--- config.mk ---
export PLATFORM = asap7
export DESIGN_NAME = encoded_request_decoder
export DESIGN_NICKNAME = d
export VERILOG_FILES = /design/src/rtl/encoded_request_decoder.sv
export SDC_FILE = /design/constraint.sdc
export NUM_CORES = 1
export LEC_CHECK = 0
export ABC_AREA = 1
export BUFFER_PORTS_ARGS = -buffer_cell BUFx2_ASAP7_75t_R
export CAP_MARGIN = 25
export CORE_MARGIN = 1.5
export CORE_UTILIZATION = 45
export CORNER = BC
export DETAILED_ROUTE_END_ITERATION = 10
export HOLD_SLACK_MARGIN = 12.0
export MAX_ROUTING_LAYER = M5
export PLACE_DENSITY = 0.7
export SLEW_MARGIN = 5
export SYNTH_ARGS = -nofsm -noshare
export SYNTH_HDL_FRONTEND = slang
export SYNTH_SLANG_ARGS = --single-unit
--- constraint.sdc ---
# times in ps, capacitances in fF
create_clock -name clk -period 230 [get_ports clk]
set_input_delay 69 -clock clk [delete_from_list [all_inputs] [get_ports clk]]
set_output_delay 69 -clock clk [all_outputs]
set_load 1 [all_outputs]
--- src/rtl/encoded_request_decoder.sv ---
// Decodes the active-low 8:3 priority-encoder code into sticky pending requests
// and services them one at a time, highest index first, as timed active-low strobes.
module encoded_request_decoder #(
   parameter int PULSE_CYCLES = 4,
   parameter int CNT_W        = 8
) (
   input  logic       clk,
   input  logic       rst_n,
   input  logic [2:0] y_n,
   input  logic       gs_n,
   input  logic       en_n,
   output logic [7:0] d_n,
   output logic       busy,
   output logic       ack,
   output logic [7:0] pending
);

   localparam logic [1:0] IDLE  = 2'd0;
   localparam logic [1:0] PULSE = 2'd1;
   localparam logic [1:0] GAP   = 2'd2;

   logic [2:0]       y_s1, y_s2;
   logic             gs_s1, gs_s2;
   logic [1:0]       state;
   logic [2:0]       idx;
   logic [2:0]       top_idx;
   logic [CNT_W-1:0] cnt;
   logic [7:0]       cap_set, svc_clr, abort_set, pend_nxt;
   logic             start;

   // Synchronizer resets to the "no request" code.
   always_ff @(posedge clk or negedge rst_n) begin
      if (!rst_n) begin
         y_s1  <= 3'b111;
         y_s2  <= 3'b111;
         gs_s1 <= 1'b1;
         gs_s2 <= 1'b1;
      end else begin
         y_s1  <= y_n;
         y_s2  <= y_s1;
         gs_s1 <= gs_n;
         gs_s2 <= gs_s1;
      end
   end

   always_comb begin
      cap_set = '0;
      if (!gs_s2) cap_set[~y_s2] = 1'b1;
   end

   always_comb begin
      top_idx = '0;
      for (int i = 0; i < 8; i++)
         if (pending[i]) top_idx = 3'(i);
   end

   assign start = (state == IDLE) && !en_n && (pending != '0);

   always_comb begin
      svc_clr   = '0;
      abort_set = '0;
      if (start) svc_clr[top_idx] = 1'b1;
      if (state == PULSE && en_n) abort_set[idx] = 1'b1;
   end

   // Capture is OR'd last so a same-cycle re-request survives the service clear.
   assign pend_nxt = (pending & ~svc_clr) | abort_set | cap_set;

   always_ff @(posedge clk or negedge rst_n) begin
      if (!rst_n) begin
         state   <= IDLE;
         idx     <= '0;
         cnt     <= '0;
         d_n     <= 8'hFF;
         busy    <= 1'b0;
         ack     <= 1'b0;
         pending <= '0;
      end else begin
         pending <= pend_nxt;
         ack     <= 1'b0;
         case (state)
            IDLE: begin
               if (start) begin
                  idx   <= top_idx;
                  cnt   <= CNT_W'(PULSE_CYCLES - 1);
                  d_n   <= ~(8'h01 << top_idx);
                  busy  <= 1'b1;
                  state <= PULSE;
               end
            end
            PULSE: begin
               if (en_n) begin
                  d_n   <= 8'hFF;
                  busy  <= 1'b0;
                  state <= IDLE;
               end else if (cnt == '0) begin
                  d_n   <= 8'hFF;
                  ack   <= 1'b1;
                  state <= GAP;
               end else begin
                  cnt <= cnt - CNT_W'(1);
               end
            end
            GAP: begin
               busy  <= 1'b0;
               state <= IDLE;
            end
            default: begin
               d_n   <= 8'hFF;
               busy  <= 1'b0;
               state <= IDLE;
            end
         endcase
      end
   end

endmodule

==> results_dict.tcl, run 1 <==
set metrics [dict create \
    drive_above_1_share_pct 25.2 \
    cts_setup_buffers 0 \
    irDropWorstVdd_uv 5820 \
    regToRegStartpoint "cnt[0]$_DFFE_PN0P_" \
    reg2reg_depth 8 \
    syn_area_sq_um 29.7 \
    grt_pass1_wl_um 815 \
    cp_max_fo 15 \
    cp.required_ps 256 \
    cp_slowest_cell "DFFASRHQNx1" \
    yosys_warnings 1 \
    row_count 29 \
    diodes 0 \
    regToRegSetupSlack_ps 19 \
    numCtsBuffers 5 \
    grt_pass1_vias 1810 \
    ios 25 \
    layout_common_cells "INVx1, DFFASRHQNx1, TIEHIx1, BUFx2, AOI21x1" \
    drc 0 \
    dr_total_vias 1906 \
    core_area_sq_um 63.4 \
    layout_commonest_cell "INVx1" \
    min_to "y_s1[0]$_DFF_PN1_" \
    fin_nets 284 \
    synth_comb_area_leader "simple AND/OR/NAND/NOR gates" \
    place.gp.congestion 0.569 \
    finalHoldViolations 0 \
    hp-class "in2reg" \
    synth_cells 203 \
    fin_worst_skew_ps 3.34 \
    cts_resized 0 \
    final.fill_count 364 \
    synth_area_leaders "DFFASRHQNx1, INVx1, AOI21x1" \
    cts_tree "done" \
    netlist.area_leader.share_pct 49.8 \
    die_w_um 11.1 \
    fmax_mhz 4730 \
    hpwl_um 389 \
    ant_nets 0 \
    dpl_cell_area_sq_um 35.1 \
    grtUsageTotal_pct 6.62 \
    yosys.area_share.simple_pct 22.5 \
    area_growth_pct 20.8 \
    slew_headroom_pct 64.6 \
    leakage_nw 17.8 \
    drt_wl_total_um 481 \
    yosysSeqAreaShare_pct 49.8 \
    hold_depth 1 \
    cp-end-kind "flop" \
    wl_per_cell_um 1.43 \
    die_h_um 11.1 \
    worst_slew_pin_slew_ps 113 \
    setup_tns_ps 0 \
    cp.arrival_ps 237 \
    dieArea_sq_um 124 \
    synth_cell_types 26 \
    io_buffers 24 \
    cpPeakStageDelay_ps 62 \
    cp-start-kind "flop" \
    drtPass1Iterations 2 \
    fin_crit_ps 211 \
    critPathTopFamily "simple AND/OR/NAND/NOR gates" \
    clk_latency_ps 39 \
    clkSinkCount 39 \
    path_cells "NAND2x2 -> NOR3x2 -> NAND3x1 -> NOR3x1 -> AOI21x1 -> BUFx6f -> OAI21x1 -> OAI21x1" \
    ctsRootBufferMaster "BUFx2" \
    drt_iter0_markers 19 \
    synth-adder-area-share_pct 0 \
    grt_start_max_net_pins 30 \
    cts.path.max_buffers 2 \
    status "finished clean" \
    setup_viol 0 \
    synth_compound_area_share_pct 18.3 \
    cts.clk_slew.worst_paths_ps 24 \
    crit_buf_inv 1 \
    path_class "reg2reg" \
    cts_max_level 2 \
    min_from "y_n[0]" \
    fin_area_sq_um 35.9 \
    cp_common_cell "OAI21x1" \
    initial_core_util_pct 46.9 \
    ys_ff_latch 39 \
    cts_hold_buf 0 \
    crit-reg2reg-capture "cnt[1]$_DFFE_PN0P_" \
    place_ws_ps 4.80 \
    yosysTopAreaCell "DFFASRHQNx1" \
    vias_per_cell 5.67 \
    cap_violations 0 \
    grt_remaining_overflow 0 \
    synth_xor_xnor_area_share_pct 1.08 \
    timing.final.crit_share_pct 91.9 \
    p_per_area_nw_per_um2 30100 \
    synth.avg_cell_area_sq_um 0.146 \
    slew_violations 0 \
    grt_setup_unrepaired "no" \
    setup_slack_ps 18.7 \
]
[through the flow]
step	util (%)	hold slack (ps)	power, mW	std cells
after floorplan	-	30.8	0.845	241
after global placement	55.4	30.9	0.936	328
after detailed placement	55.4	31.2	0.941	328
after CTS	56.6	25.2	1.09	336
after global routing	56.6	23.3	1.12	336
final	56.6	26.8	1.08	336
[worst max-delay path by stage]
stage	start	to	slack (ps)	depth (start not counted)
6_report	cnt[0]$_DFFE_PN0P_	cnt[1]$_DFFE_PN0P_	19	8
2_1_floorplan	en_n	cnt[0]$_DFFE_PN0P_	8	9
4_1_cts	cnt[0]$_DFFE_PN0P_	cnt[1]$_DFFE_PN0P_	20	8
3_3_place_gp	en_n	d_n[5]$_DFFE_PN1P_	7	9
5_1_grt	cnt[0]$_DFFE_PN0P_	cnt[1]$_DFFE_PN0P_	9	8
3_5_place_dp	en_n	d_n[1]$_DFFE_PN1P_	5	9
[logic make-up after synthesis]
group	count (synthesis)
xor+xnor	2
flops	39
other cells	1
buf+inv	48
compound gates	49
simple gates	64
[report_power, final]
| part | switching (mW) | internal (mW) |
|---|---|---|
| logic | 0.302 | 0.218 |
| clock network | 0.0795 | 0.0696 |
| registers | 0.0834 | 0.326 |
| total | 0.465 | 0.614 |
[state kept, by name, summed over array words and instances (netlist names)]
signal,cells
ack,1
busy,1
cnt,8
d_n,8
gs_s1,1
gs_s2,1
idx,3
pending,8
state,2
y_s1,3
y_s2,3
[area by class of cell]
| type | instances | area (sq um) | share of cell area [%] |
|---|---|---|---|
| multi-input cells | 115 | 12.5 | 34.7 |
| repair buffers | 31 | 2.42 | 6.75 |
| flip-flops and latches | 39 | 14.8 | 41.2 |
| inverters | 46 | 2.08 | 5.81 |
| clock buffers | 8 | 0.744 | 2.07 |
| well taps | 58 | 1.69 | 4.71 |
| tie cells | 39 | 1.71 | 4.75 |
[layer usage]
layer  wire length, um  part of all wire (%)  GRT usage (%)
M2                 192                    40           11.0
M3                 235                    49           10.0
M4                  36                   7.5           2.05
M5                  16                   3.3           1.81
M6                   0                     0              -
M7                   0                     0              -
[cells in the mapped netlist]
cell type    instances
INVx1               43
DFFASRHQNx1         39
AOI21x1             15
OAI21x1             14
NAND2x1             13
OA21x2              13
NOR2x1              12
AND3x1               7
OR4x1                7
AND2x2               6
AND4x1               6
AO21x1               5
NAND2x2              3
AND2x4               2
AO221x1              2
INVx2                2
NAND3x1              2
NOR3x1               2
OR5x1                2
XNOR2x2              2
BUFx12f              1
BUFx3                1
INVx4                1
NOR2x2               1
NOR3x2               1
TIEHIx1              1
Power figures use the tool's default switching activity.
==> run 2, diff against run 1 <==
CTS_CLUSTER_SIZE = 16   (was default)
PLACE_DENSITY = default   (was 0.7)
PLACE_DENSITY_LB_ADDON = 0.08   (was default)
==> results_dict.tcl, run 2 (synthesis gave the netlist of run 1 again) <==
set metrics [dict create \
    status "finished clean" \
    grt_pass1_vias 1813 \
    drive_above_1_share_pct 25.2 \
    numCtsBuffers 5 \
    cap_violations 0 \
    clk_latency_ps 41 \
    path_class "reg2reg" \
    final.fill_count 391 \
    cts.clk_slew.worst_paths_ps 29 \
    cts_hold_buf 0 \
    cp.arrival_ps 241 \
    worst_slew_pin_slew_ps 121 \
    fin_worst_skew_ps 4.31 \
    min_to "y_s1[1]$_DFF_PN1_" \
    slew_headroom_pct 62.3 \
    cts_max_level 2 \
    cp.required_ps 257 \
    vias_per_cell 5.65 \
    power_mw 1.07 \
    wl_per_cell_um 1.48 \
    fmax_mhz 4680 \
    drt_wl_total_um 498 \
    core_area_sq_um 63.4 \
    grtUsageTotal_pct 6.76 \
    slew_violations 0 \
    drtPass1Iterations 2 \
    drt_iter0_markers 25 \
    layout_commonest_cell "INVx1" \
    die_h_um 11.1 \
    min_from "y_n[1]" \
    cts_setup_buffers 0 \
    hpwl_um 400 \
    cp-start-kind "flop" \
    hp-class "in2reg" \
    ctsRootBufferMaster "BUFx2" \
    cts_tree "done" \
    cts_resized 0 \
    dpl_cell_area_sq_um 35.1 \
    setup_tns_ps 0 \
    reg.largest.list "cnt: 8 flops, d_n: 8 flops, pending: 8 flops" \
    io_buffers 24 \
    area_growth_pct 20.4 \
    fin_crit_ps 214 \
    cp_max_fo 15 \
    finalHoldViolations 0 \
    grt_remaining_overflow 0 \
    diodes 0 \
    leakage_nw 17.7 \
    ant_nets 0 \
    multi_input_area_sq_um 12.5 \
    ios 25 \
    reg2reg_depth 8 \
    hold_depth 1 \
    cp-end-kind "flop" \
    cts.path.max_buffers 2 \
    die_w_um 11.1 \
    grt_setup_unrepaired "no" \
    fin_area_sq_um 35.8 \
    grt_pass1_wl_um 833 \
    setup_viol 0 \
    irDropWorstVdd_uv 5250 \
    row_count 29 \
    clkSinkCount 39 \
    timing.final.crit_share_pct 93.0 \
    fin_nets 284 \
    drc 0 \
    layout_common_cells "INVx1, DFFASRHQNx1, TIEHIx1, BUFx2, AOI21x1" \
    regArea_sq_um 14.8 \
    grt_start_max_net_pins 33 \
    regToRegSetupSlack_ps 16 \
    place.gp.congestion 0.578 \
    dr_total_vias 1898 \
    p_per_area_nw_per_um2 29800 \
    regToRegStartpoint "cnt[0]$_DFFE_PN0P_" \
    initial_core_util_pct 46.9 \
    crit-reg2reg-capture "cnt[2]$_DFFE_PN0P_" \
    dieArea_sq_um 124 \
]
run 2: changes by cell type in the layout (fill, tap and decap cells not counted):
cell,change
BUFx2,-2
INVx4,+2
BUFx12,-1
INVx5,+1
run 2: layout make-up:
cell class / count / area share [%]
repair buffers: 31 / 6.76
inverters: 46 / 5.83
clock inverters: 3 / 0.774
well taps: 58 / 4.73
clock buffers: 5 / 1.02
flip-flops and latches: 39 / 41.3
multi-input cells: 115 / 34.8
tie cells: 39 / 4.77
run 2: worst max path at each step:
| stage | from | endpoint | slack (ps) | depth (start not counted) |
|---|---|---|---|---|
| after floorplan | en_n | cnt[0]$_DFFE_PN0P_ | 8 | 9 |
| after global placement | en_n | d_n[1]$_DFFE_PN1P_ | 7 | 9 |
| after detailed placement | en_n | d_n[1]$_DFFE_PN1P_ | 5 | 9 |
| after CTS | cnt[0]$_DFFE_PN0P_ | cnt[4]$_DFFE_PN0P_ | 18 | 8 |
| after global routing | cnt[0]$_DFFE_PN0P_ | cnt[4]$_DFFE_PN0P_ | 7 | 8 |
| final | cnt[0]$_DFFE_PN0P_ | cnt[2]$_DFFE_PN0P_ | 16 | 8 |
run 2: where the power goes:
part / internal, mW / switching, mW / total [mW]
logic: 0.218 / 0.305 / 0.524
registers: 0.326 / 0.0820 / 0.408
clock network: 0.0395 / 0.0966 / 0.136
run 2: worst max-delay path, stage by stage (launching register included):
cell and delay [ps]:
DFFASRHQNx1 63, NAND2x2 21, NOR3x2 14, NAND3x1 19
NOR3x1 23, AOI21x1 14, BUFx6f 20, NAND2x1 11
OAI21x1 7
run 2: stage by stage:
stage | util [%] | std cells | hold WS (ps) | setup slack, ps
final | 56.4 | 336 | 24.0 | 16.1
after CTS | 56.4 | 336 | 23.1 | 18.4
after floorplan | - | 241 | 30.8 | 8.26
after detailed placement | 55.4 | 328 | 31.3 | 4.71
after global routing | 56.4 | 336 | 20.0 | 7.19
after global placement | 55.4 | 328 | 30.9 | 6.77
run 2: per-layer routing:
metal | part of all wire (%) | vias to the layer above | routed length [um] | global-route usage (%)
M7 | 0 | - | 0 | -
M6 | 0 | 0 | 0 | -
M5 | 4.0 | 0 | 20 | 1.81
M4 | 4.6 | 15 | 23 | 1.46
M3 | 50 | 66 | 251 | 10.8
M2 | 41 | 1053 | 203 | 11.1
M1 | - | 764 | - | -
==> run 3, diff against run 2 <==
CORE_MARGIN = 2.5   (was 1.5)
PLACE_DENSITY = 0.63   (was default)
PLACE_DENSITY_LB_ADDON = default   (was 0.08)
==> results_dict.tcl, run 3 (synthesis gave the netlist of run 1 again) <==
set metrics [dict create \
    status "finished clean" \
    worstSetupStartpoint "cnt[0]$_DFFE_PN0P_" \
    crit-reg2reg-capture "cnt[5]$_DFFE_PN0P_" \
    setup_tns_ps 0 \
    cts_max_level 2 \
    initial_core_util_pct 47.2 \
    fin_nets 286 \
    vias_per_cell 5.46 \
    cp.arrival_ps 237 \
    die_w_um 13.1 \
    setup_slack_ps 19.2 \
    cp-end-kind "flop" \
    drc 0 \
    fin_worst_skew_ps 4.71 \
    cp-start-kind "flop" \
    layout_commonest_cell "INVx1" \
    place.gp.congestion 0.583 \
    cts_setup_buffers 0 \
    place_ws_ps 4.40 \
    grtUsageTotal_pct 4.80 \
    path_class "reg2reg" \
    drt_iter0_markers 67 \
    grt_setup_unrepaired "no" \
    leakage_nw 17.9 \
    fin_crit_ps 211 \
    grt_pass1_vias 1815 \
    p_sw_share_pct 44.9 \
    layout_common_cells "INVx1, DFFASRHQNx1, TIEHIx1, BUFx2, AOI21x1" \
    slew_violations 0 \
    ctsRootBufferMaster "BUFx2" \
    slew_headroom_pct 67.3 \
    hp-class "in2reg" \
    die_h_um 13.1 \
    p_int_uw 589 \
    fin_hold_ws_ps 24.4 \
    wl_per_cell_um 1.46 \
    ant_nets 0 \
    clk_latency_ps 41 \
    worst_slew_pin_slew_ps 105 \
    cts.path.max_buffers 2 \
    core_area_sq_um 63.0 \
    clkPwrFrac_pct 12.6 \
    grt_pass1_wl_um 849 \
    cts_hold_buf 0 \
    seq_power_share_pct 38.1 \
    grt_remaining_overflow 0 \
    reg.largest.list "cnt: 8 flops, d_n: 8 flops, pending: 8 flops" \
    drive_above_1_share_pct 25.7 \
    numCtsBuffers 5 \
    power_switching_uw 480 \
    diodes 0 \
    ios 25 \
    dieArea_sq_um 172 \
    setup_viol 0 \
    cts_resized 0 \
    regToRegStartpoint "cnt[0]$_DFFE_PN0P_" \
    cp.required_ps 256 \
    fmax_mhz 4740 \
    drt_wl_total_um 493 \
    area_growth_pct 21.0 \
    power_mw 1.07 \
    p_per_area_nw_per_um2 29700 \
    irDropWorstVdd_uv 5510 \
    fin_area_sq_um 36.0 \
    dpl_cell_area_sq_um 35.3 \
    dr_total_vias 1847 \
    cap_violations 0 \
    timing.final.crit_share_pct 91.6 \
    cts_tree "done" \
    regToRegSetupSlack_ps 19 \
    cts.clk_slew.worst_paths_ps 29 \
    io_buffers 24 \
    reg2reg_depth 8 \
    pwr-share-comb_pct 49.3 \
    cp_max_fo 6 \
    finalHoldViolations 0 \
    drtPass1Iterations 2 \
    row_count 29 \
    hpwl_um 415 \
    grt_start_max_net_pins 28 \
    crit_end "cnt[5]$_DFFE_PN0P_" \
    clkSinkCount 39 \
]
## run 3: cell count changes in the layout (fill, tap and decap cells not counted)
cell / before / now
BUFx3: 6 / 8
INVx3: 0 / 1
INVx4: 3 / 1
INVx5: 1 / 2
## run 3: per-stage QoR
step	utilization, %	cells
after floorplan	-	241
after global placement	56.1	330
after detailed placement	56.1	330
after CTS	57.1	338
after global routing	57.1	338
final	57.1	338
## run 3: cell type report
cell class / count / area (sq um)
Fill cell: 370 / 27.0
Sequential cell: 39 / 14.8
Multi-Input combinational cell: 115 / 12.5
Timing Repair Buffer: 33 / 2.60
Inverter: 46 / 2.08
Tie cell: 39 / 1.71
Tap cell: 58 / 1.69
Clock buffer: 5 / 0.365
Clock inverter: 3 / 0.277
## run 3: worst min-delay path by stage
stage / startpoint / end / cells past startpoint / slack, ps
6_report: gs_n / gs_s1$_DFF_PN1_ / 1 / 24
2_1_floorplan: gs_s1$_DFF_PN1_ / gs_s2$_DFF_PN1_ / 1 / 31
3_5_place_dp: y_s1[0]$_DFF_PN1_ / y_s2[0]$_DFF_PN1_ / 1 / 31
5_1_grt: y_n[0] / y_s1[0]$_DFF_PN1_ / 1 / 21
4_1_cts: y_n[0] / y_s1[0]$_DFF_PN1_ / 1 / 23
3_3_place_gp: y_s1[0]$_DFF_PN1_ / y_s2[0]$_DFF_PN1_ / 1 / 31
## run 3: power groups by stage
stage	logic (mW)	clock network, mW	registers [mW]
CTS	0.534	0.139	0.408
detailed placement	0.533	0	0.416
finish	0.527	0.135	0.407
global placement	0.532	0	0.415
global route	0.560	0.146	0.413
floorplan	0.438	0	0.408
## run 3: layer usage
layer  vias up  wire (um)  global-route usage (%)
M4          16         40                    1.89
M6           0          0                       -
M5           0         11                   0.917
M1         768          -                       -
M2         997        186                    7.48
M3          66        254                    7.59
M7           -          0                       -
## run 3: critical path: stages (launching register included)
cell         delay, ps
DFFASRHQNx1         63
NAND2x2             21
NOR3x2              14
NAND3x1             19
NOR3x1              23
AOI21x1             17
BUFx3               21
NAND2x1             10
OAI21x1              6
